This run uses the ASAP7 PDK with modified .lib files. The gates' delay, capacitance and power values were changed, so the results differ from those of the original ASAP7. The other PDK files (.lef, .gds, wire RC) are unchanged.

## config.mk

```make
export PLATFORM = asap7
export DESIGN_NAME = cdda_serial_tx
export DESIGN_NICKNAME = d
export VERILOG_FILES = /design/src/rtl/cdda_pkg.sv /design/src/rtl/cdda_sample_fifo.sv /design/src/rtl/cdda_serial_tx.sv
export SDC_FILE = /design/constraint.sdc
export NUM_CORES = 1
export LEC_CHECK = 0
export ABC_CLOCK_PERIOD_IN_PS = 543
export BC_NLDM_LIB_FILES = /design/modified/asap7sc7p5t_AO_RVT_FF_nldm_211120.lib /design/modified/asap7sc7p5t_INVBUF_RVT_FF_nldm_220122.lib /design/modified/asap7sc7p5t_OA_RVT_FF_nldm_211120.lib /design/modified/asap7sc7p5t_SIMPLE_RVT_FF_nldm_211120.lib /design/modified/asap7sc7p5t_SEQ_RVT_FF_nldm_220123.lib
export BUFFER_PORTS_ARGS = -buffer_cell BUFx2_ASAP7_75t_R
export CELL_PAD_IN_SITES_DETAIL_PLACEMENT = 0
export CELL_PAD_IN_SITES_GLOBAL_PLACEMENT = 2
export CORE_MARGIN = 1.5
export CORE_UTILIZATION = 40
export CORNER = BC
export DETAILED_ROUTE_END_ITERATION = 8
export PLACE_DENSITY = 0.85
export SLEW_MARGIN = 5
export SYNTH_ARGS = -nofsm -noshare
export SYNTH_HDL_FRONTEND = slang
export SYNTH_SLANG_ARGS = --single-unit
```

## constraint.sdc

```tcl
# times in ps, capacitances in fF
create_clock -name i_gclk -period 543 [get_ports i_gclk]
set_input_delay 27.15 -clock i_gclk [delete_from_list [all_inputs] [get_ports i_gclk]]
set_output_delay 27.15 -clock i_gclk [all_outputs]
set_load 1 [all_outputs]
```

## src/rtl/cdda_pkg.sv

```systemverilog
// Shared constants and types for the Dreamcast CDDA serial transmitter.
package cdda_pkg;

   // Frame geometry: 64 SCK bits per stereo frame, 32 per channel slot,
   // 16 data bits right-justified at the end of each slot.
   localparam int unsigned FRAME_BITS = 64;
   localparam int unsigned SLOT_BITS  = 32;
   localparam int unsigned DATA_BITS  = 16;

   // LRCK level during the left-channel slot.
   localparam logic LRCK_LEFT = 1'b1;

   typedef struct packed {
      logic [DATA_BITS-1:0] left;
      logic [DATA_BITS-1:0] right;
   } sample_pair_t;

endpackage

```

## src/rtl/cdda_sample_fifo.sv

```systemverilog
// Synchronous sample-pair FIFO for the CDDA transmitter (CDCLK domain only).
// Only instantiated when CDDA_TX_FIFO_EN is defined. A push against a full
// FIFO is accepted when a pop happens in the same cycle.
module cdda_sample_fifo
   import cdda_pkg::*;
#(
   parameter int unsigned DEPTH = 4
) (
   input  logic         i_gclk,
   input  logic         i_grst_n,
   input  logic         i_push,
   input  sample_pair_t i_data,
   input  logic         i_pop,
   output sample_pair_t o_data,
   output logic         o_full,
   output logic         o_empty
);

   localparam int unsigned AW = (DEPTH > 2) ? $clog2(DEPTH) : 1;

   sample_pair_t r_mem [DEPTH];
   logic [AW:0]  r_wr;
   logic [AW:0]  r_rd;
   logic         w_full;
   logic         w_empty;
   logic         w_wr_en;
   logic         w_rd_en;

   // Extra pointer MSB distinguishes full from empty when indices match.
   assign w_full  = (r_wr[AW] != r_rd[AW]) && (r_wr[AW-1:0] == r_rd[AW-1:0]);
   assign w_empty = (r_wr == r_rd);
   assign w_rd_en = i_pop && !w_empty;
   assign w_wr_en = i_push && (!w_full || w_rd_en);

   // Storage array; no reset needed, pointers guard validity.
   always_ff @(posedge i_gclk) begin
      if (w_wr_en) r_mem[r_wr[AW-1:0]] <= i_data;
   end

   // Read/write pointers.
   always_ff @(posedge i_gclk or negedge i_grst_n) begin
      if (!i_grst_n) begin
         r_wr <= '0;
         r_rd <= '0;
      end else begin
         if (w_wr_en) r_wr <= r_wr + (AW+1)'(1);
         if (w_rd_en) r_rd <= r_rd + (AW+1)'(1);
      end
   end

   assign o_data  = r_mem[r_rd[AW-1:0]];
   assign o_full  = w_full;
   assign o_empty = w_empty;

endmodule

```

## src/rtl/cdda_serial_tx.sv

```systemverilog
// CDDA serializer toward the Dreamcast G1 audio receiver. Runs on CDCLK
// (384*fs); produces SCK = CDCLK/SCK_DIV, 64-bit frames with LRCK high for
// the left slot and 16-bit data right-justified, MSB first. Outputs change
// on SCK falling edges only. Optional macro CDDA_TX_FIFO_EN replaces the
// single holding register with a FIFO_DEPTH-entry FIFO.
module cdda_serial_tx
   import cdda_pkg::*;
#(
   parameter int unsigned SCK_DIV    = 6,
   parameter int unsigned FIFO_DEPTH = 4
) (
   input  logic        i_gclk,
   input  logic        i_grst_n,
   input  logic        i_tx_en,
   input  logic        i_emph_in,
   input  logic        i_s_valid,
   output logic        o_s_ready,
   input  logic [15:0] i_s_left,
   input  logic [15:0] i_s_right,
   output logic        o_underrun,
   input  logic        i_clr_underrun,
   output logic        o_dc_sck,
   output logic        o_dc_sdat,
   output logic        o_dc_lrck,
   output logic        o_dc_emph
);

   localparam int unsigned DW       = (SCK_DIV > 2) ? $clog2(SCK_DIV) : 1;
   localparam logic [DW-1:0] DIV_LAST = DW'(SCK_DIV - 1);
   // Divider value one cycle before it reaches SCK_DIV/2.
   localparam logic [DW-1:0] DIV_PREH = DW'(SCK_DIV/2 - 1);
   localparam logic [5:0] BIT_LAST = 6'(FRAME_BITS - 1);
   localparam logic [4:0] P_DATA   = 5'(SLOT_BITS - DATA_BITS);

   localparam logic [0:0] ST_IDLE = 1'b0;
   localparam logic [0:0] ST_RUN  = 1'b1;

   if ((SCK_DIV < 2) || (SCK_DIV % 2 != 0) || (FIFO_DEPTH < 2)) begin : g_bad_param
      $error("cdda_serial_tx: SCK_DIV must be even >= 2, FIFO_DEPTH >= 2");
   end

   logic [0:0]   r_state;
   logic [DW-1:0] r_div;
   logic [5:0]   r_bit;
   logic [31:0]  r_shift;
   logic         r_sck;
   logic         r_sdat;
   logic         r_lrck;
   logic         r_emph;
   logic         r_underrun;

   logic         w_run;
   logic         w_rise;
   logic         w_fall;
   logic         w_frame_end;
   logic         w_load;
   logic         w_park;
   logic [5:0]   w_bit_nxt;
   logic         w_push;
   logic         w_pop;
   logic         w_ready;
   logic         w_buf_empty;
   sample_pair_t w_buf_data;
   sample_pair_t w_in_pair;

   // Enabling takes effect in the same cycle so a start from reset puts the
   // first falling edge (frame load) at cycle SCK_DIV/2 + SCK_DIV.
   assign w_run       = (r_state == ST_RUN) || i_tx_en;
   assign w_rise      = w_run && (r_div == DIV_LAST);
   // The first half-way point after (re)start is skipped because SCK has
   // not risen yet.
   assign w_fall      = w_run && r_sck && (r_div == DIV_PREH);
   assign w_frame_end = w_fall && (r_bit == BIT_LAST);
   assign w_load      = w_frame_end && i_tx_en;
   assign w_park      = w_frame_end && !i_tx_en;
   assign w_bit_nxt   = r_bit + 6'd1;
   assign w_pop       = w_load && !w_buf_empty;
   assign w_push      = i_s_valid && w_ready;
   assign w_in_pair   = '{left: i_s_left, right: i_s_right};

   // Divider, SCK generation, bit counter and serial output registers.
   always_ff @(posedge i_gclk or negedge i_grst_n) begin
      if (!i_grst_n) begin
         r_state <= ST_IDLE;
         r_div   <= '0;
         r_bit   <= BIT_LAST;
         r_shift <= '0;
         r_sck   <= 1'b0;
         r_sdat  <= 1'b0;
         r_lrck  <= 1'b0;
         r_emph  <= 1'b0;
      end else if (w_park) begin
         // Frame finished with TX disabled: back to the reset picture.
         r_state <= ST_IDLE;
         r_div   <= '0;
         r_bit   <= BIT_LAST;
         r_shift <= '0;
         r_sck   <= 1'b0;
         r_sdat  <= 1'b0;
         r_lrck  <= 1'b0;
         r_emph  <= 1'b0;
      end else if (w_run) begin
         r_state <= ST_RUN;
         r_div   <= (r_div == DIV_LAST) ? '0 : r_div + DW'(1);
         if (w_rise) r_sck <= 1'b1;
         if (w_fall) begin
            r_sck  <= 1'b0;
            r_bit  <= w_bit_nxt;
            r_lrck <= w_bit_nxt[5] ? ~LRCK_LEFT : LRCK_LEFT;
            if (w_load) begin
               // Empty buffer: this frame shifts zeros.
               r_shift <= w_buf_empty ? '0 : w_buf_data;
               r_sdat  <= 1'b0;
               r_emph  <= i_emph_in;
            end else if (w_bit_nxt[4:0] >= P_DATA) begin
               r_sdat  <= r_shift[31];
               r_shift <= {r_shift[30:0], 1'b0};
            end else begin
               r_sdat  <= 1'b0;
            end
         end
      end
   end

   // Sticky underrun flag; a new underrun beats a simultaneous clear.
   always_ff @(posedge i_gclk or negedge i_grst_n) begin
      if (!i_grst_n)                 r_underrun <= 1'b0;
      else if (w_load && w_buf_empty) r_underrun <= 1'b1;
      else if (i_clr_underrun)        r_underrun <= 1'b0;
   end

`ifdef CDDA_TX_FIFO_EN
   logic w_fifo_full;

   cdda_sample_fifo #(
      .DEPTH (FIFO_DEPTH)
   ) u_fifo (
      .i_gclk   (i_gclk),
      .i_grst_n (i_grst_n),
      .i_push   (w_push),
      .i_data   (w_in_pair),
      .i_pop    (w_pop),
      .o_data   (w_buf_data),
      .o_full   (w_fifo_full),
      .o_empty  (w_buf_empty)
   );

   assign w_ready = !w_fifo_full;
`else
   sample_pair_t r_hold;
   logic         r_full;

   // Single holding register; a same-cycle push and pop leaves it full.
   always_ff @(posedge i_gclk or negedge i_grst_n) begin
      if (!i_grst_n) begin
         r_hold <= '0;
         r_full <= 1'b0;
      end else begin
         if (w_push) r_hold <= w_in_pair;
         r_full <= w_push || (r_full && !w_pop);
      end
   end

   assign w_ready     = !r_full;
   assign w_buf_empty = !r_full;
   assign w_buf_data  = r_hold;
`endif

   assign o_s_ready  = w_ready;
   assign o_underrun = r_underrun;
   assign o_dc_sck   = r_sck;
   assign o_dc_sdat  = r_sdat;
   assign o_dc_lrck  = r_lrck;
   assign o_dc_emph  = r_emph;

endmodule

```

## asap7_excerpts/config.mk

```make
# Some lines of asap7/config.mk
# A value set with ?= is a default, which the design's own settings replace.
export DONT_USE_CELLS          = *x1p*_ASAP7* *xp*_ASAP7*
export DONT_USE_CELLS          += SDF* ICG*
export PLACE_DENSITY ?= 0.60
export MIN_ROUTING_LAYER       ?= M2
export MIN_CLK_ROUTING_LAYER   ?= M4
export MAX_ROUTING_LAYER       ?= M7
```

## asap7_excerpts/tech.lef

```lef
# Some lines of asap7/lef/asap7_tech_1x_201209.lef
LAYER M2
  TYPE ROUTING ;
  DIRECTION HORIZONTAL ;
  WIDTH 0.018 ;
  PITCH 0.045 0.036 ;
END M2
LAYER M3
  TYPE ROUTING ;
  DIRECTION VERTICAL ;
  PITCH 0.036 ;
  WIDTH 0.018 ;
END M3
LAYER M4
  TYPE ROUTING ;
  DIRECTION HORIZONTAL ;
  PITCH 0.048 ;
  WIDTH 0.024 ;
END M4
LAYER M5
  TYPE ROUTING ;
  DIRECTION VERTICAL ;
  PITCH 0.048 ;
  WIDTH 0.024 ;
END M5
LAYER M6
  TYPE ROUTING ;
  DIRECTION HORIZONTAL ;
  PITCH 0.064 ;
  WIDTH 0.032 ;
END M6
LAYER M7
  TYPE ROUTING ;
  DIRECTION VERTICAL ;
  PITCH 0.064 ;
  WIDTH 0.032 ;
  TYPE ROUTING ;
  DIRECTION VERTICAL ;
END M7
# Some lines of asap7/lef/asap7sc7p5t_28_R_1x_220121a.lef
SITE asap7sc7p5t
  CLASS CORE ;
  SIZE 0.054 BY 0.270 ;
END asap7sc7p5t
```

## asap7_excerpts/setRC.tcl

```tcl
# Some lines of asap7/setRC.tcl
# Resistance in kohm and capacitance in fF, per um of wire. Final timing uses extracted values instead.
set_layer_rc -layer M2 -resistance 4.62311E-02 -capacitance 1.84542E-01
set_layer_rc -layer M3 -resistance 3.63251E-02 -capacitance 1.53955E-01
set_layer_rc -layer M4 -resistance 2.03083E-02 -capacitance 1.89434E-01
set_layer_rc -layer M5 -resistance 1.93005E-02 -capacitance 1.71593E-01
set_layer_rc -layer M6 -resistance 1.18619E-02 -capacitance 1.76146E-01
set_layer_rc -layer M7 -resistance 1.25311E-02 -capacitance 1.47030E-01
set_wire_rc -signal -resistance 3.23151E-02 -capacitance 1.73323E-01
set_wire_rc -clock -resistance 5.13971E-02 -capacitance 1.44549E-01
```

## asap7_excerpts/modified/cells.lib

```liberty
/* modified .lib (not the original values) */
/* An excerpt, not the whole library; the values are the modified ones that the flow read. Cells:
   for some kinds of gate, the type with the most total area after synthesis of the first run. It
   also covers part of the worst setup path after layout of the first run. Some of that path's arcs
   have their delay table, with only the index points near the path's slews and loads. Where several
   tables fit an arc's edges, the slowest sets its delay; tables that set no delay on this path are
   left out. Further tables are examples, with their first few index points only. All files have the
   units and conditions of the first. Other cells, attributes and tables are omitted. */
/* /design/modified/asap7sc7p5t_AO_RVT_FF_nldm_211120.lib (modified) */
library (asap7sc7p5t_AO_RVT_FF_nldm_211120) {
  delay_model : table_lookup;
  capacitive_load_unit (1,ff);
  leakage_power_unit : "1pW";
  time_unit : "1ps";
  voltage_unit : "1V";
  input_threshold_pct_fall : 50;
  input_threshold_pct_rise : 50;
  nom_voltage : 0.77;
  output_threshold_pct_fall : 50;
  output_threshold_pct_rise : 50;
  slew_lower_threshold_pct_fall : 10;
  slew_lower_threshold_pct_rise : 10;
  slew_upper_threshold_pct_fall : 90;
  slew_upper_threshold_pct_rise : 90;
  lu_table_template (delay_template_7x7_x1) {
    variable_1 : input_net_transition;
    variable_2 : total_output_net_capacitance;
  }
  power_lut_template (power_template_7x7_x1) {
    variable_1 : input_transition_time;
    variable_2 : total_output_net_capacitance;
  }
  cell (AO21x1_ASAP7_75t_R) {
    area : 0.08748;
    leakage_power () {
      value : 54.13;
    }
    pin (Y) {
      direction : output;
      function : "(A1 * A2) + (B)";
      internal_power () {
        related_pin : "B";
        when : "(!A1 * !A2)";
        rise_power (power_template_7x7_x1) {
          index_1 ("5, 10");
          index_2 ("0.72, 1.44");
          values ( \
            "0.200546, 0.209981", \
            "0.190917, 0.19868" \
          );
        }
      }
    }
    pin (A1) {
      direction : input;
      capacitance : 0.818411;
    }
    pin (A2) {
      direction : input;
      capacitance : 0.837108;
    }
    pin (B) {
      direction : input;
      capacitance : 0.837491;
    }
  }
  cell (AOI21x1_ASAP7_75t_R) {
    area : 0.11664;
    pin (Y) {
      direction : output;
      function : "(!A1 * !B) + (!A2 * !B)";
      timing () {
        related_pin : "B";
        timing_sense : negative_unate;
        timing_type : combinational;
        when : "(A1 * !A2)";
        cell_fall (delay_template_7x7_x1) {
          index_1 ("10, 20");
          index_2 ("0.72, 1.44");
          values ( \
            "6.61841, 8.28449", \
            "8.34054, 10.4994" \
          );
        }
      }
    }
    pin (A1) {
      direction : input;
      capacitance : 1.63652;
    }
    pin (A2) {
      direction : input;
      capacitance : 1.4385;
    }
    pin (B) {
      direction : input;
      capacitance : 1.63894;
    }
  }
}
/* /design/modified/asap7sc7p5t_INVBUF_RVT_FF_nldm_220122.lib (modified) */
library (asap7sc7p5t_INVBUF_RVT_FF_nldm_211120) {
  lu_table_template (delay_template_7x7_x1) {
    variable_1 : input_net_transition;
    variable_2 : total_output_net_capacitance;
  }
  cell (BUFx2_ASAP7_75t_R) {
    area : 0.0729;
    leakage_power () {
      value : 46.9684;
    }
    pin (Y) {
      direction : output;
      function : "A";
      timing () {
        related_pin : "A";
        timing_sense : positive_unate;
        timing_type : combinational;
        cell_rise (delay_template_7x7_x1) {
          index_1 ("5, 10");
          index_2 ("1.44, 2.88");
          values ( \
            "16.9396, 19.9925", \
            "18.975, 22.0201" \
          );
        }
      }
    }
    pin (A) {
      direction : input;
      capacitance : 0.83094;
    }
  }
  cell (INVx1_ASAP7_75t_R) {
    area : 0.04374;
    leakage_power () {
      value : 17.2866;
    }
    pin (Y) {
      direction : output;
      function : "!A";
      timing () {
        related_pin : "A";
        timing_sense : negative_unate;
        timing_type : combinational;
        cell_rise (delay_template_7x7_x1) {
          index_1 ("5, 10");
          index_2 ("0.72, 1.44");
          values ( \
            "6.12619, 8.45559", \
            "7.86955, 10.4392" \
          );
        }
      }
    }
    pin (A) {
      direction : input;
      capacitance : 0.676879;
    }
  }
}
/* /design/modified/asap7sc7p5t_OA_RVT_FF_nldm_211120.lib (modified) */
library (asap7sc7p5t_OA_RVT_FF_nldm_211120) {
  lu_table_template (delay_template_7x7_x1) {
    variable_1 : input_net_transition;
    variable_2 : total_output_net_capacitance;
  }
  cell (OA221x2_ASAP7_75t_R) {
    area : 0.23328;
    leakage_power () {
      value : 162.007;
    }
    pin (Y) {
      direction : output;
      function : "(A1 * B1 * C) + (A1 * B2 * C) + (A2 * B1 * C) + (A2 * B2 * C)";
      timing () {
        related_pin : "C";
        timing_sense : positive_unate;
        timing_type : combinational;
        when : "(A1 * !A2 * B1 * !B2)";
        cell_rise (delay_template_7x7_x1) {
          index_1 ("80, 160, 320");
          index_2 ("1.44, 2.88, 5.76");
          values ( \
            "39.5427, 43.3891, 49.9971", \
            "45.9315, 50.0273, 56.5827", \
            "50.3097, 55.0098, 62.1134" \
          );
        }
      }
    }
    pin (A1) {
      direction : input;
      capacitance : 1.00988;
    }
    pin (A2) {
      direction : input;
      capacitance : 1.07626;
    }
    pin (B1) {
      direction : input;
      capacitance : 0.989861;
    }
    pin (B2) {
      direction : input;
      capacitance : 1.05943;
    }
    pin (C) {
      direction : input;
      capacitance : 1.03488;
    }
  }
}
/* /design/modified/asap7sc7p5t_SIMPLE_RVT_FF_nldm_211120.lib (modified) */
library (asap7sc7p5t_SIMPLE_RVT_FF_nldm_250407) {
  lu_table_template (delay_template_7x7) {
    variable_1 : input_net_transition;
    variable_2 : total_output_net_capacitance;
  }
  power_lut_template (power_template_7x7) {
    variable_1 : input_transition_time;
    variable_2 : total_output_net_capacitance;
  }
  cell (AND3x1_ASAP7_75t_R) {
    area : 0.08748;
    cell_leakage_power : 36.1101;
    leakage_power () {
      value : 36.1101;
    }
    pin (Y) {
      direction : output;
      function : "(A * B * C)";
    }
    pin (A) {
      direction : input;
      capacitance : 0.672922;
    }
    pin (B) {
      direction : input;
      capacitance : 0.63082;
    }
    pin (C) {
      direction : input;
      capacitance : 0.66478;
    }
  }
  cell (AND4x2_ASAP7_75t_R) {
    area : 0.11664;
    pin (Y) {
      direction : output;
      function : "(A * B * C * D)";
      timing () {
        related_pin : "C";
        timing_sense : positive_unate;
        timing_type : combinational;
        cell_rise (delay_template_7x7) {
          index_1 ("40, 80, 160");
          index_2 ("23.04, 46.08");
          values ( \
            "99.5039, 146.869", \
            "106.531, 154.072", \
            "117.049, 164.819" \
          );
        }
      }
    }
    pin (A) {
      direction : input;
      capacitance : 0.676553;
    }
    pin (B) {
      direction : input;
      capacitance : 0.632051;
    }
    pin (C) {
      direction : input;
      capacitance : 0.629708;
    }
    pin (D) {
      direction : input;
      capacitance : 0.647971;
    }
  }
  cell (NAND2x1_ASAP7_75t_R) {
    area : 0.08748;
    cell_leakage_power : 59.8787;
    leakage_power () {
      value : 59.8787;
    }
    pin (Y) {
      direction : output;
      function : "(!A) + (!B)";
      timing () {
        related_pin : "B";
        timing_sense : negative_unate;
        timing_type : combinational;
        cell_rise (delay_template_7x7) {
          index_1 ("40, 80, 160");
          index_2 ("2.88, 5.76");
          values ( \
            "27.1307, 37.9449", \
            "36.5142, 50.8292", \
            "50.2118, 69.0512" \
          );
        }
      }
    }
    pin (A) {
      direction : input;
      capacitance : 1.31636;
    }
    pin (B) {
      direction : input;
      capacitance : 1.31827;
    }
  }
  cell (NOR2x1_ASAP7_75t_R) {
    area : 0.08748;
    cell_leakage_power : 37.157;
    leakage_power () {
      value : 37.157;
    }
    pin (Y) {
      direction : output;
      function : "(!A * !B)";
      timing () {
        related_pin : "A";
        timing_sense : negative_unate;
        timing_type : combinational;
        cell_rise (delay_template_7x7) {
          index_1 ("5, 10, 20");
          index_2 ("0.72, 1.44, 2.88");
          values ( \
            "6.45256, 8.24906, 11.7628", \
            "7.61158, 9.46542, 12.9967", \
            "9.10477, 11.3151, 15.2389" \
          );
        }
      }
    }
    pin (A) {
      direction : input;
      capacitance : 1.35091;
    }
    pin (B) {
      direction : input;
      capacitance : 1.3692;
    }
  }
  cell (OR3x1_ASAP7_75t_R) {
    area : 0.08748;
    cell_leakage_power : 76.447;
    leakage_power () {
      value : 76.447;
    }
    pin (Y) {
      direction : output;
      function : "(A) + (B) + (C)";
      internal_power () {
        related_pin : "C";
        rise_power (power_template_7x7) {
          index_1 ("5, 10");
          index_2 ("0.72, 1.44, 2.88");
          values ( \
            "0.497552, 0.513834, 0.527198", \
            "0.485166, 0.498113, 0.513448" \
          );
        }
      }
    }
    pin (A) {
      direction : input;
      capacitance : 0.823656;
    }
    pin (B) {
      direction : input;
      capacitance : 0.772616;
    }
    pin (C) {
      direction : input;
      capacitance : 0.814298;
    }
  }
  cell (OR4x2_ASAP7_75t_R) {
    area : 0.11664;
    pin (Y) {
      direction : output;
      function : "(A) + (B) + (C) + (D)";
      timing () {
        related_pin : "B";
        timing_sense : positive_unate;
        timing_type : combinational;
        cell_fall (delay_template_7x7) {
          index_1 ("20, 40, 80, 160");
          index_2 ("5.76, 11.52, 23.04");
          values ( \
            "63.4314, 76.5812, 99.2633", \
            "70.2134, 83.4164, 106.105", \
            "81.5305, 94.9715, 117.96", \
            "100.111, 113.792, 137.009" \
          );
        }
      }
    }
    pin (A) {
      direction : input;
      capacitance : 0.827761;
    }
    pin (B) {
      direction : input;
      capacitance : 0.773602;
    }
    pin (C) {
      direction : input;
      capacitance : 0.770721;
    }
    pin (D) {
      direction : input;
      capacitance : 0.793441;
    }
  }
  cell (TIEHIx1_ASAP7_75t_R) {
    area : 0.04374;
    cell_leakage_power : 0.683228;
    leakage_power () {
      value : 0.683228;
    }
    pin (H) {
      direction : output;
      function : "1";
    }
  }
  cell (XNOR2x2_ASAP7_75t_R) {
    area : 0.16038;
    cell_leakage_power : 165.171;
    leakage_power () {
      value : 165.171;
    }
    pin (Y) {
      direction : output;
      function : "(A * B) + (!A * !B)";
      timing () {
        related_pin : "A";
        timing_sense : non_unate;
        timing_type : combinational;
        cell_rise (delay_template_7x7) {
          index_1 ("5, 10");
          index_2 ("1.44, 2.88");
          values ( \
            "21.7721, 24.1528", \
            "22.9852, 25.3717" \
          );
        }
      }
    }
    pin (A) {
      direction : input;
      capacitance : 1.47185;
    }
    pin (B) {
      direction : input;
      capacitance : 1.3795;
    }
  }
}
/* /design/modified/asap7sc7p5t_SEQ_RVT_FF_nldm_220123.lib (modified) */
library (asap7sc7p5t_SEQ_RVT_FF_nldm_220123) {
  lu_table_template (delay_template_7x7) {
    variable_1 : input_net_transition;
    variable_2 : total_output_net_capacitance;
  }
  power_lut_template (passive_power_template_7x1) {
    variable_1 : input_transition_time;
  }
  cell (DFFASRHQNx1_ASAP7_75t_R) {
    area : 0.37908;
    leakage_power () {
      value : 137.283;
    }
    pin (QN) {
      direction : output;
      function : "IQN";
      timing () {
        related_pin : "CLK";
        timing_sense : non_unate;
        timing_type : rising_edge;
        cell_fall (delay_template_7x7) {
          index_1 ("10, 20, 40, 80");
          index_2 ("2.88, 5.76, 11.52");
          values ( \
            "56.9875, 68.3514, 86.6829", \
            "60.2969, 71.6614, 89.9898", \
            "65.1793, 76.553, 94.8925", \
            "71.6832, 83.0517, 101.411" \
          );
        }
      }
    }
    pin (CLK) {
      direction : input;
      capacitance : 0.623908;
      internal_power () {
        when : "(!D * !RESETN * !SETN * !QN)";
        rise_power (passive_power_template_7x1) {
          index_1 ("5, 10, 20");
          values ( \
            "0.391365, 0.385702, 0.380217" \
          );
        }
      }
    }
    pin (D) {
      direction : input;
      capacitance : 0.773052;
    }
    pin (RESETN) {
      direction : input;
      capacitance : 0.995607;
    }
    pin (SETN) {
      direction : input;
      capacitance : 1.44393;
    }
    ff (IQN,IQNN) {
      clear : "!SETN";
      clocked_on : "CLK";
      next_state : "!D";
      preset : "!RESETN";
    }
  }
}
```

# results with the modified .lib
---- Yosys cells after proc, flatten, opt, wreduce, memory -nomap -nowiden ----
Cells that the tools add are included.
storage, ports and cells
  register bits after elaboration ......... 80
  latch bits .............................. 0
  bits in writable memories ............... 0
  ROM bits ................................ 0
  bits of input ports ..................... 38
  output and inout port bits .............. 6
  logic and storage cells ................. 76
  memories kept ........................... 0
cells by class
  add/subtract/negate cells ............... 2
  multiply operators ...................... 0
  divide/modulo/power cells ............... 0
  $lt $le $gt $ge ......................... 1
  equal/unequal tests ..................... 3
  shift-type cells ........................ 0
  multiplexer cells ....................... 33
  bitwise gates (word level) .............. 0
  reductions and logical operators ........ 25
operators with widths
  operator                                                          number
  32-bit two-way mux                                                6
  1-bit two-way mux                                                 21
  6-bit two-way mux                                                 3
  1-bit logical AND                                                 10
  3-bit two-way mux                                                 3
  2-bit nonzero test                                                4
  6-bit by 1-bit adder with 6-bit output (second input constant)    1
  6-bit == test (second input constant)                             1
  3-bit AND reduction                                               2
  3-bit nonzero test                                                2
  5-bit greater-or-equal comparator (second input constant)         1
  2-bit AND reduction                                               2
  3-bit by 1-bit adder with 3-bit output (second input constant)    1
  3-bit by 2-bit == test with 1-bit output (second input constant)  1
  3-bit == test (second input constant)                             1
  1-bit zero test                                                   3
  1-bit logical OR                                                  2

---- Logic depth before layout (Yosys ltp) ----
Gate-level depths: netlist of the first run.
  depth in word-level cells ............... 9
  gate-level depth with buffers ........... 8
  gate-level depth less buffers ........... 5

---- Worst setup path before layout of the first run ----
No wires, ideal clock.
  path kind ............................... register to register
  from .................................... reg r_bit[4]
  to ...................................... reg r_shift[14]
  library setup time ...................... 18.4 ps
  arrival ................................. 299.3 ps
  required time ........................... 524.6 ps
  slack ................................... 225.4 ps
  cell stages (with the launch flop) ...... 6
  buffers on the path ..................... 1
  clock period less this slack ............ 317.6 ps
  cells stage by stage .................... DFFASRHQNx1 > OR5x1 > OR5x2 > BUFx6f > OA221x2 > AOI21x1
on the way
  cells in the longest elaborated chain, start to end .. 7
  elaborated cells on any way between the ends .. 14
  those cells by class .................... 1 x add/sub; 1 x order compare; 1 x eq/ne; 4 x mux; 7 x reduce/logical
ends and longest elaborated chain
  element                                                                         line                   RTL
  start: declaration                                                              cdda_serial_tx.sv:44   logic [5:0] r_bit;
  start signal: assignment                                                        cdda_serial_tx.sv:108  r_bit <= w_bit_nxt;
  branches (longest 7 deep; another with 6-bit by 1-bit adder with 6-bit output)  n/a
  end signal: assignment                                                          cdda_serial_tx.sv:112  r_shift <= w_buf_empty ? '0 : w_buf_data;
  end signal: assignment                                                          cdda_serial_tx.sv:117  r_shift <= {r_shift[30:0], 1'b0};
  end: declaration                                                                cdda_serial_tx.sv:45   logic [31:0] r_shift;
Several ways; the timed one is not identified. The select of a mux whose other input is x is not followed.
A chain may end at the register's enable or synchronous reset.

---- Final worst setup path of the first run ----
  from .................................... reg r_bit[1]
  to ...................................... reg r_shift[25]
The elaborated chain is that of the path after synthesis.

---- Cells and area after synthesis of the first run, for the excerpt's cell types ----
cells by type
  cell              number  area of all instances (µm²)
  DFFASRHQNx1       80      30.326
  OR3x1             41      3.587
  AO21x1            39      3.412
  NOR2x1            37      3.237
  OA221x2           13      3.033
  AND3x1            24      2.100
  AOI21x1           15      1.750
  BUFx2             24      1.750
  INVx1             17      0.744
  NAND2x1           4       0.350
  XNOR2x2           2       0.321
  AND4x2            1       0.117
  OR4x2             1       0.117
  TIEHIx1           1       0.044
  other types (18)  72      8.996
  all cells         371     59.880

---- Slew, load and delay along the final worst setup path of the first run ----
With extracted wires. A load is pins plus wire; the timer also models wire resistance, so a delay can differ from the table's value at that load.
start of the path
  path kind ............................... register to register
  clock arrival at the launching flip-flop .. 69.4 ps
arcs
  cell         pins       transitions   input wire delay (ps)  slew at the input (ps)  fanout  load (fF)  cell delay (ps)  output arrival (ps)
  DFFASRHQNx1  CLK -> QN  rise -> fall  0.0                    27.5                    5       4.83       69.7             139.1
  OR4x2        B -> Y     fall -> fall  0.2                    45.1                    21      20.84      100.9            240.2
  NAND2x1      B -> Y     fall -> rise  2.2                    100.1                   3       3.21       41.6             283.9
  AND4x2       C -> Y     rise -> rise  0.3                    51.5                    32      45.55      144.5            428.7
  OA221x2      C -> Y     rise -> rise  7.7                    232.0                   1       1.73       48.7             485.1
  AOI21x1      B -> Y     rise -> fall  0.1                    19.4                    1       0.86       8.7              493.9
end of the path
  arrival ................................. 494.0 ps
  required time ........................... 605.2 ps
  slack ................................... 111.3 ps

# results with the modified .lib
==> summary.md, run 1 <==
| Metric | Value |
|---|---|
| Post-place setup slack | `122 ps` |
| CTS root buf | `BUFx4` |
| Critical path type | `flip-flop to flip-flop` |
| Largest net degree at the start of global routing | `58` |
| Most frequent cells in the layout | `BUFx2 (124), DFFASRHQNx1 (80), TIEHIx1 (80)` |
| DRT Wirelength | `1.25 mm` |
| Total power | `0.000927 W` |
| Die height | `15.2 µm` |
| Unrepaired setup endpoints after global routing | `no` |
| Max Transition Viols Final | `0` |
| Area Overhead vs Synth | `24.0%` |
| Setup bufs post-CTS | `0` |
| Worst Skew | `4.42 ps` |
| Detailed placement HPWL | `791 µm` |
| Setup_tns | `0 ps` |
| Synth warn | `1` |
| CP endpoint kind | `flip-flop` |
| Maximum fanout along the worst path | `32` |
| Final setup violation count | `0` |
| Clock buffer depth | `2` |
| Most common flop cell mapped by yosys | `DFFASRHQNx1` |
| CTS Sinks | `80` |
| Async SR Flop Fraction | `1.00` |
| CP Launch Type | `flip-flop` |
| Post-route clock period utilization | `0.795` |
| DRT iter0 DRCs | `94` |
| WL M2 | `509 µm` |
| Commonest non-fill, non-tap cell in the layout | `BUFx2` |
| Cells after synthesis | `371` |
| Hold Vio Cnt, Final | `0` |
| Clock power frac | `0.184` |
| Io pins | `44` |
| All-Layer GR Usage | `0.0672` |
| Non-Filler Instances | `651` |
| Worst setup margin | `111 ps` |
| Vias in the first global route | `4072` |
| Count of input and output buffers | `43` |
| # DRC | `0` |
| Vias per cell | `6.77` |
| Min Tclk post-route | `432 ps` |
| FMAX | `2.32 GHz` |
| Routed length per instance | `1.92 µm` |
| First drt pass iteration count | `3` |
| Synthesized cell area | `59.9 µm²` |
| Row count | `44` |
| Comb pwr share | `0.370` |
| Antenna Cells | `0` |
| Status | `finished clean` |
| Core area | `145 µm²` |
| Reg power frac | `0.445` |
| Hold WC Path Type | `input pin to flip-flop` |
| Die W | `15.2 µm` |
| Slew headroom | `0.236` |
| Peak supply drop | `3.03 mV` |
| Syn avg cell area | `0.161 µm²` |
| Yosys cell types | `32` |
| Sw Pwr | `0.000321 W` |
| Fraction of layout cells with a size suffix above 1 | `0.311` |
| Final #Nets | `597` |
| WL M3 | `607 µm` |
| WP data required | `605 ps` |
| Register area share after synthesis | `0.506` |
| Dpl cell area | `66.9 µm²` |
| Placer's final routability congestion estimate | `0.526` |
| Design area | `74.2 µm²` |
| Internal Power | `0.000605 W` |
| DP Cell Count | `554` |
| CTS tree | `built` |
| Via count | `4405` |
| First-pass GRT wire length | `2.00 mm` |
| H-Tree Level Count | `3` |
| Max Cap Viol | `0` |
| Yosys reg bits | `80` |
| PD cells | `12500 nW/µm²` |
| CTS Buf Count | `9` |
| M4 WL | `80 µm` |
| Worst-Margin Slew | `245 ps` |
| Initial core utilization | `0.413` |
| Data arrival, critical path | `494 ps` |
| Worst-path clk slew | `27 ps` |
| Die area | `232 µm²` |
| GR Overflow Total | `0` |
| Post-detailed-route count of antenna-violating nets | `0` |
| Lkg Pwr | `27.0 nW` |
| Clock Latency Late Sink | `70 ps` |
| Switching share of power | `0.347` |
layout make-up:
| cell class | count | area (µm²) |
|---|---|---|
| clock buffers | 10 | 1.06 |
| repair buffers | 130 | 9.56 |
| clock inverters | 5 | 0.335 |
| inverters | 17 | 0.744 |
| multi-input cells | 241 | 26.1 |
| well taps | 88 | 2.57 |
| tie cells | 80 | 3.50 |
| fillers | 756 | 70.7 |
| flip-flops and latches | 80 | 30.3 |
sequential cells by signal, indices dropped and copies added (netlist names):
| register | flops |
|---|---|
| r_div | 3 |
| o_dc_lrck | 1 |
| r_hold | 32 |
| r_bit | 6 |
| o_underrun | 1 |
| o_dc_emph | 1 |
| o_dc_sdat | 1 |
| r_full | 1 |
| r_state | 1 |
| o_dc_sck | 1 |
| r_shift | 32 |
per-stage QoR:
step	hold slack [ps]	utilization
detailed placement	45.3	0.461
global placement	45.2	0.461
CTS	0.300	0.508
global route	0.0473	0.512
finish	3.21	0.512
floorplan	-3.28	-
cell usage after synthesis, types with 5 or more instances:
master / number / area share
AND2x2: 5 / 0.0073
AND3x1: 24 / 0.035
AO21x1: 39 / 0.057
AOI21x1: 15 / 0.029
BUFx2: 24 / 0.029
DFFASRHQNx1: 80 / 0.51
INVx1: 17 / 0.012
NOR2x1: 37 / 0.054
OA221x2: 13 / 0.051
OAI22x1: 20 / 0.049
OR3x1: 41 / 0.060
OR5x1: 20 / 0.039
critical path: stages (launching register included):
cell,delay (ps)
DFFASRHQNx1,70
OR4x2,101
NAND2x1,42
AND4x2,145
OA221x2,49
AOI21x1,9
cell families after synthesis:
group	Yosys count	synth area share
DFF	80	0.506
other	1	0.000730
AOI/OAI and AO/OA	98	0.209
xor gates and xnor gates	3	0.00804
buffers and inverters	49	0.0572
and+or+nand+nor	140	0.218
worst paths after layout:
path / start / cells past startpoint / slack [ps] / end
setup / recovery: r_bit[1] / 5 / 111 / r_shift[25]
hold / removal: i_s_right[7] / 4 / 3 / r_hold[7]
setup reg to reg: r_bit[1] / 5 / 111 / r_shift[25]
hold reg to reg: o_dc_lrck / 1 / 49 / o_dc_lrck
max in group asynchronous: i_grst_n / 3 / 413 / r_hold[2]
min in group asynchronous: i_grst_n / 2 / 11 / r_hold[19]
per-layer routing:
metal,up-vias,global-route usage,part of all wire
M4,37,0.0166,0.064
M7,-,0,0
M2,2514,0.157,0.41
M5,0,0.0271,0.040
M1,1656,-,-
M3,198,0.129,0.49
M6,0,0,0
power by group through the flow:
stage          clock network [W]  registers, W  logic (W)
2_1_floorplan                  0      0.000413   0.000289
3_3_place_gp                   0      0.000419   0.000320
3_5_place_dp                   0      0.000420   0.000322
4_1_cts                 0.000174      0.000412   0.000340
5_1_grt                 0.000180      0.000417   0.000356
6_report                0.000171      0.000413   0.000343
repair_timing:
item	in CTS	in global routing
resized for setup	0	0
endpoints found under the hold margin	61	8
hold buffers	74	8
(Power assumes the default switching activity.)
==> inputs of run 2 (changes only) <==
- ABC_AREA: not set -> 1
- ABC_CLOCK_PERIOD_IN_PS: 543 -> 420
- PLACE_DENSITY: 0.85 -> 0.88
- clock period: 543 -> 420 ps (I/O delays scaled with it)
# results with the modified .lib
==> run 2 against run 1 <==
Non-clock buffer count up 25. Worst hold slack improved by 4.7 ps. Die area rose by 7.5%. Area after synthesis rose by 9.4%.
==> summary.md, run 2 <==
| Metric | Value |
|---|---|
| Status | `finished clean` |
| Syn avg cell area | `0.138 µm²` |
| Synth top area share | `0.463` |
| Yosys cell types | `23` |
| Commonest non-fill, non-tap cell in the layout | `BUFx2` |
| Min Tclk post-route | `329 ps` |
| Most area-hungry cell type in the Yosys netlist | `DFFASRHQNx1` |
| DRT iter0 DRCs | `143` |
| Fillers | `842` |
| Largest registers | `r_hold x32, r_shift x32, r_bit x6` |
| WP data required | `473 ps` |
| DRT Wirelength | `1.20 mm` |
| Synth warn | `1` |
| Routed length per instance | `1.52 µm` |
| Synthesized cell area | `65.5 µm²` |
| CTS Sinks | `80` |
| CP Launch Type | `flip-flop` |
| Worst setup margin | `91.0 ps` |
| Count leader, synth | `NOR2x1` |
| CTS Buf Count | `9` |
| Max Transition Viols Final | `0` |
| Register area share after synthesis | `0.463` |
| H-Tree Level Count | `3` |
| Area Overhead vs Synth | `26.5%` |
| Reg2reg path depth | `8` |
| Final #Nets | `732` |
| CP max stage delay | `66 ps` |
| Die height | `15.8 µm` |
| Largest net degree at the start of global routing | `66` |
| Most frequent cells in the layout | `BUFx2 (146), NOR2x1 (126), INVx1 (83)` |
| WL M3 | `575 µm` |
| Hold Vio Cnt, Final | `0` |
| Peak supply drop | `2.58 mV` |
| Post-synth top cells | `NOR2x1 (126), INVx1 (82), DFFASRHQNx1 (80)` |
| Max Cap Viol | `0` |
| Vias per cell | `5.79` |
| Row count | `46` |
| Crit path to | `r_shift[1]` |
| Post-detailed-route count of antenna-violating nets | `0` |
| Lkg Pwr | `32.1 nW` |
| Cells after synthesis | `474` |
| First drt pass iteration count | `2` |
| GR Overflow Total | `0` |
| Fraction of layout cells with a size suffix above 1 | `0.263` |
| Hold path cells | `5` |
| Detailed placement HPWL | `762 µm` |
| R2r setup slk | `91 ps` |
| Most common flop cell mapped by yosys | `DFFASRHQNx1` |
| Hold WC Path Type | `input pin to flip-flop` |
| Via count | `4580` |
| Post-route clock period utilization | `0.783` |
| Yosys reg bits | `80` |
| Worst-path clk slew | `29 ps` |
| DR top layer | `M5` |
| First-pass GRT wire length | `2.05 mm` |
| Crit path from | `r_div[0]` |
| R2R Path Start | `r_div[0]` |
| FMAX | `3.04 GHz` |
| Reg-to-reg endpoint | `r_shift[1]` |
| Setup bufs post-CTS | `0` |
| # DRC | `0` |
| M4 WL | `80 µm` |
| Die W | `15.8 µm` |
| PD cells | `6800 nW/µm²` |
| Unrepaired setup endpoints after global routing | `no` |
| Top cells by area, synth | `DFFASRHQNx1 (46%), NOR2x1 (17%), AOI21x1 (8.2%), INVx1 (5.5%), NOR3x1 (5.4%)` |
| Io pins | `44` |
| Placer's final routability congestion estimate | `0.531` |
| CP max-delay cell | `DFFASRHQNx1` |
| Critical path cell sequence | `INVx1 -> NOR3x1 -> NAND2x2 -> NOR3x1 -> BUFx3 -> AOI21x1 -> NOR2x1 -> OAI21x1` |
| Core area | `158 µm²` |
| CTS root buf | `BUFx4` |
| Setup_tns | `0 ps` |
| Data arrival, critical path | `382 ps` |
| Antenna Cells | `0` |
| CTS tree | `built` |
| Post-place setup slack | `97.1 ps` |
| Async SR Flop Fraction | `1.00` |
| WL M2 | `499 µm` |
| Count of input and output buffers | `43` |
| Clock Latency Late Sink | `71 ps` |
| Initial core utilization | `0.414` |
| Worst-Margin Slew | `220 ps` |
| CP endpoint kind | `flip-flop` |
| Cell repeated most along the worst path | `NOR3x1` |
| Final setup violation count | `0` |
| Worst Skew | `5.66 ps` |
| Slew headroom | `0.313` |
| Clock buffer depth | `2` |
| Critical path type | `flip-flop to flip-flop` |
| All-Layer GR Usage | `0.0630` |
| Vias in the first global route | `4527` |
| Maximum fanout along the worst path | `20` |
| Die area | `249 µm²` |
-- run 2: changes by cell type in the layout (fill, tap and decap cells not counted), sizes merged, moves of 26 or more --
cell   before  now
AOI21      15   46
BUF       140  166
INV        22   88
NOR2       37  127
OR3        41    0
-- run 2: kinds of logic (layout without fill, tap and decap cells) --
group	count (synthesis)	after routing	share of synthesized area
flip-flops	80	80	0.463
other	1	80	0.000668
buffers and inverters	108	254	0.0868
AO/OA/AOI/OAI	116	116	0.190
AND/OR/NAND/NOR	166	166	0.252
XOR/XNOR	3	3	0.00735
-- run 2: worst min-delay path by stage --
| stage | startpoint | endpoint | slack [ps] |
|---|---|---|---|
| after floorplan | i_grst_n | r_bit[0] | -9 |
| after global placement | i_emph_in | o_dc_emph | 38 |
| after detailed placement | i_emph_in | o_dc_emph | 38 |
| after CTS | i_grst_n | r_hold[27] | 0.2 |
| after global routing | i_tx_en | r_bit[5] | 6 |
| final | i_tx_en | r_bit[5] | 8 |
-- run 2: repair_timing --
action	4_1_cts	5_1_grt
endpoints found under the hold margin	78	8
gates resized for setup	0	0
hold buffers	103	1
-- run 2: power breakdown --
part / leakage [nW] / switching [W] / internal, W
clock: 0.666 / 0.000126 / 0.000121
combinational: 24.4 / 0.0000288 / 0.0000291
sequential: 7.05 / 0 / 0.000258
total: 32.1 / 0.000155 / 0.000408
-- run 2: layout make-up --
cell class / count / area (µm²) / area share
tie cells: 80 / 3.50 / 0.0422
flip-flops and latches: 80 / 30.3 / 0.366
inverters: 83 / 3.67 / 0.0444
clock buffers: 11 / 1.21 / 0.0146
multi-input cells: 285 / 29.5 / 0.356
repair buffers: 155 / 11.5 / 0.139
clock inverters: 5 / 0.408 / 0.00493
well taps: 92 / 2.68 / 0.0324
-- run 2: stage by stage --
| step | util | power [W] | cells | hold WS, ps | cell area, µm² |
|---|---|---|---|---|---|
| finish | 0.523 | 0.000563 | 791 | 7.94 | 82.8 |
| detailed placement | 0.465 | 0.000302 | 671 | 38.3 | 73.6 |
| global route | 0.523 | 0.000577 | 791 | 5.55 | 82.8 |
| global placement | 0.465 | 0.000302 | 671 | 37.8 | 73.6 |
| floorplan | - | 0.000281 | 553 | -9.43 | 68.9 |
| CTS | 0.523 | 0.000566 | 790 | 0.190 | 82.8 |
-- run 2: routing by layer --
layer	global-route usage	vias up
M1	-	1828
M2	0.144	2559
M3	0.123	163
M4	0.0157	30
M5	0.0252	0
M6	0	0
M7	0	-
-- run 2: critical path: cells and delay by family (launching register included) --
kind,cells,cell delay (ps)
buffers and inverters,2,87
and+or+nand+nor,4,110
AOI/OAI and AO/OA,2,36
DFF,1,66
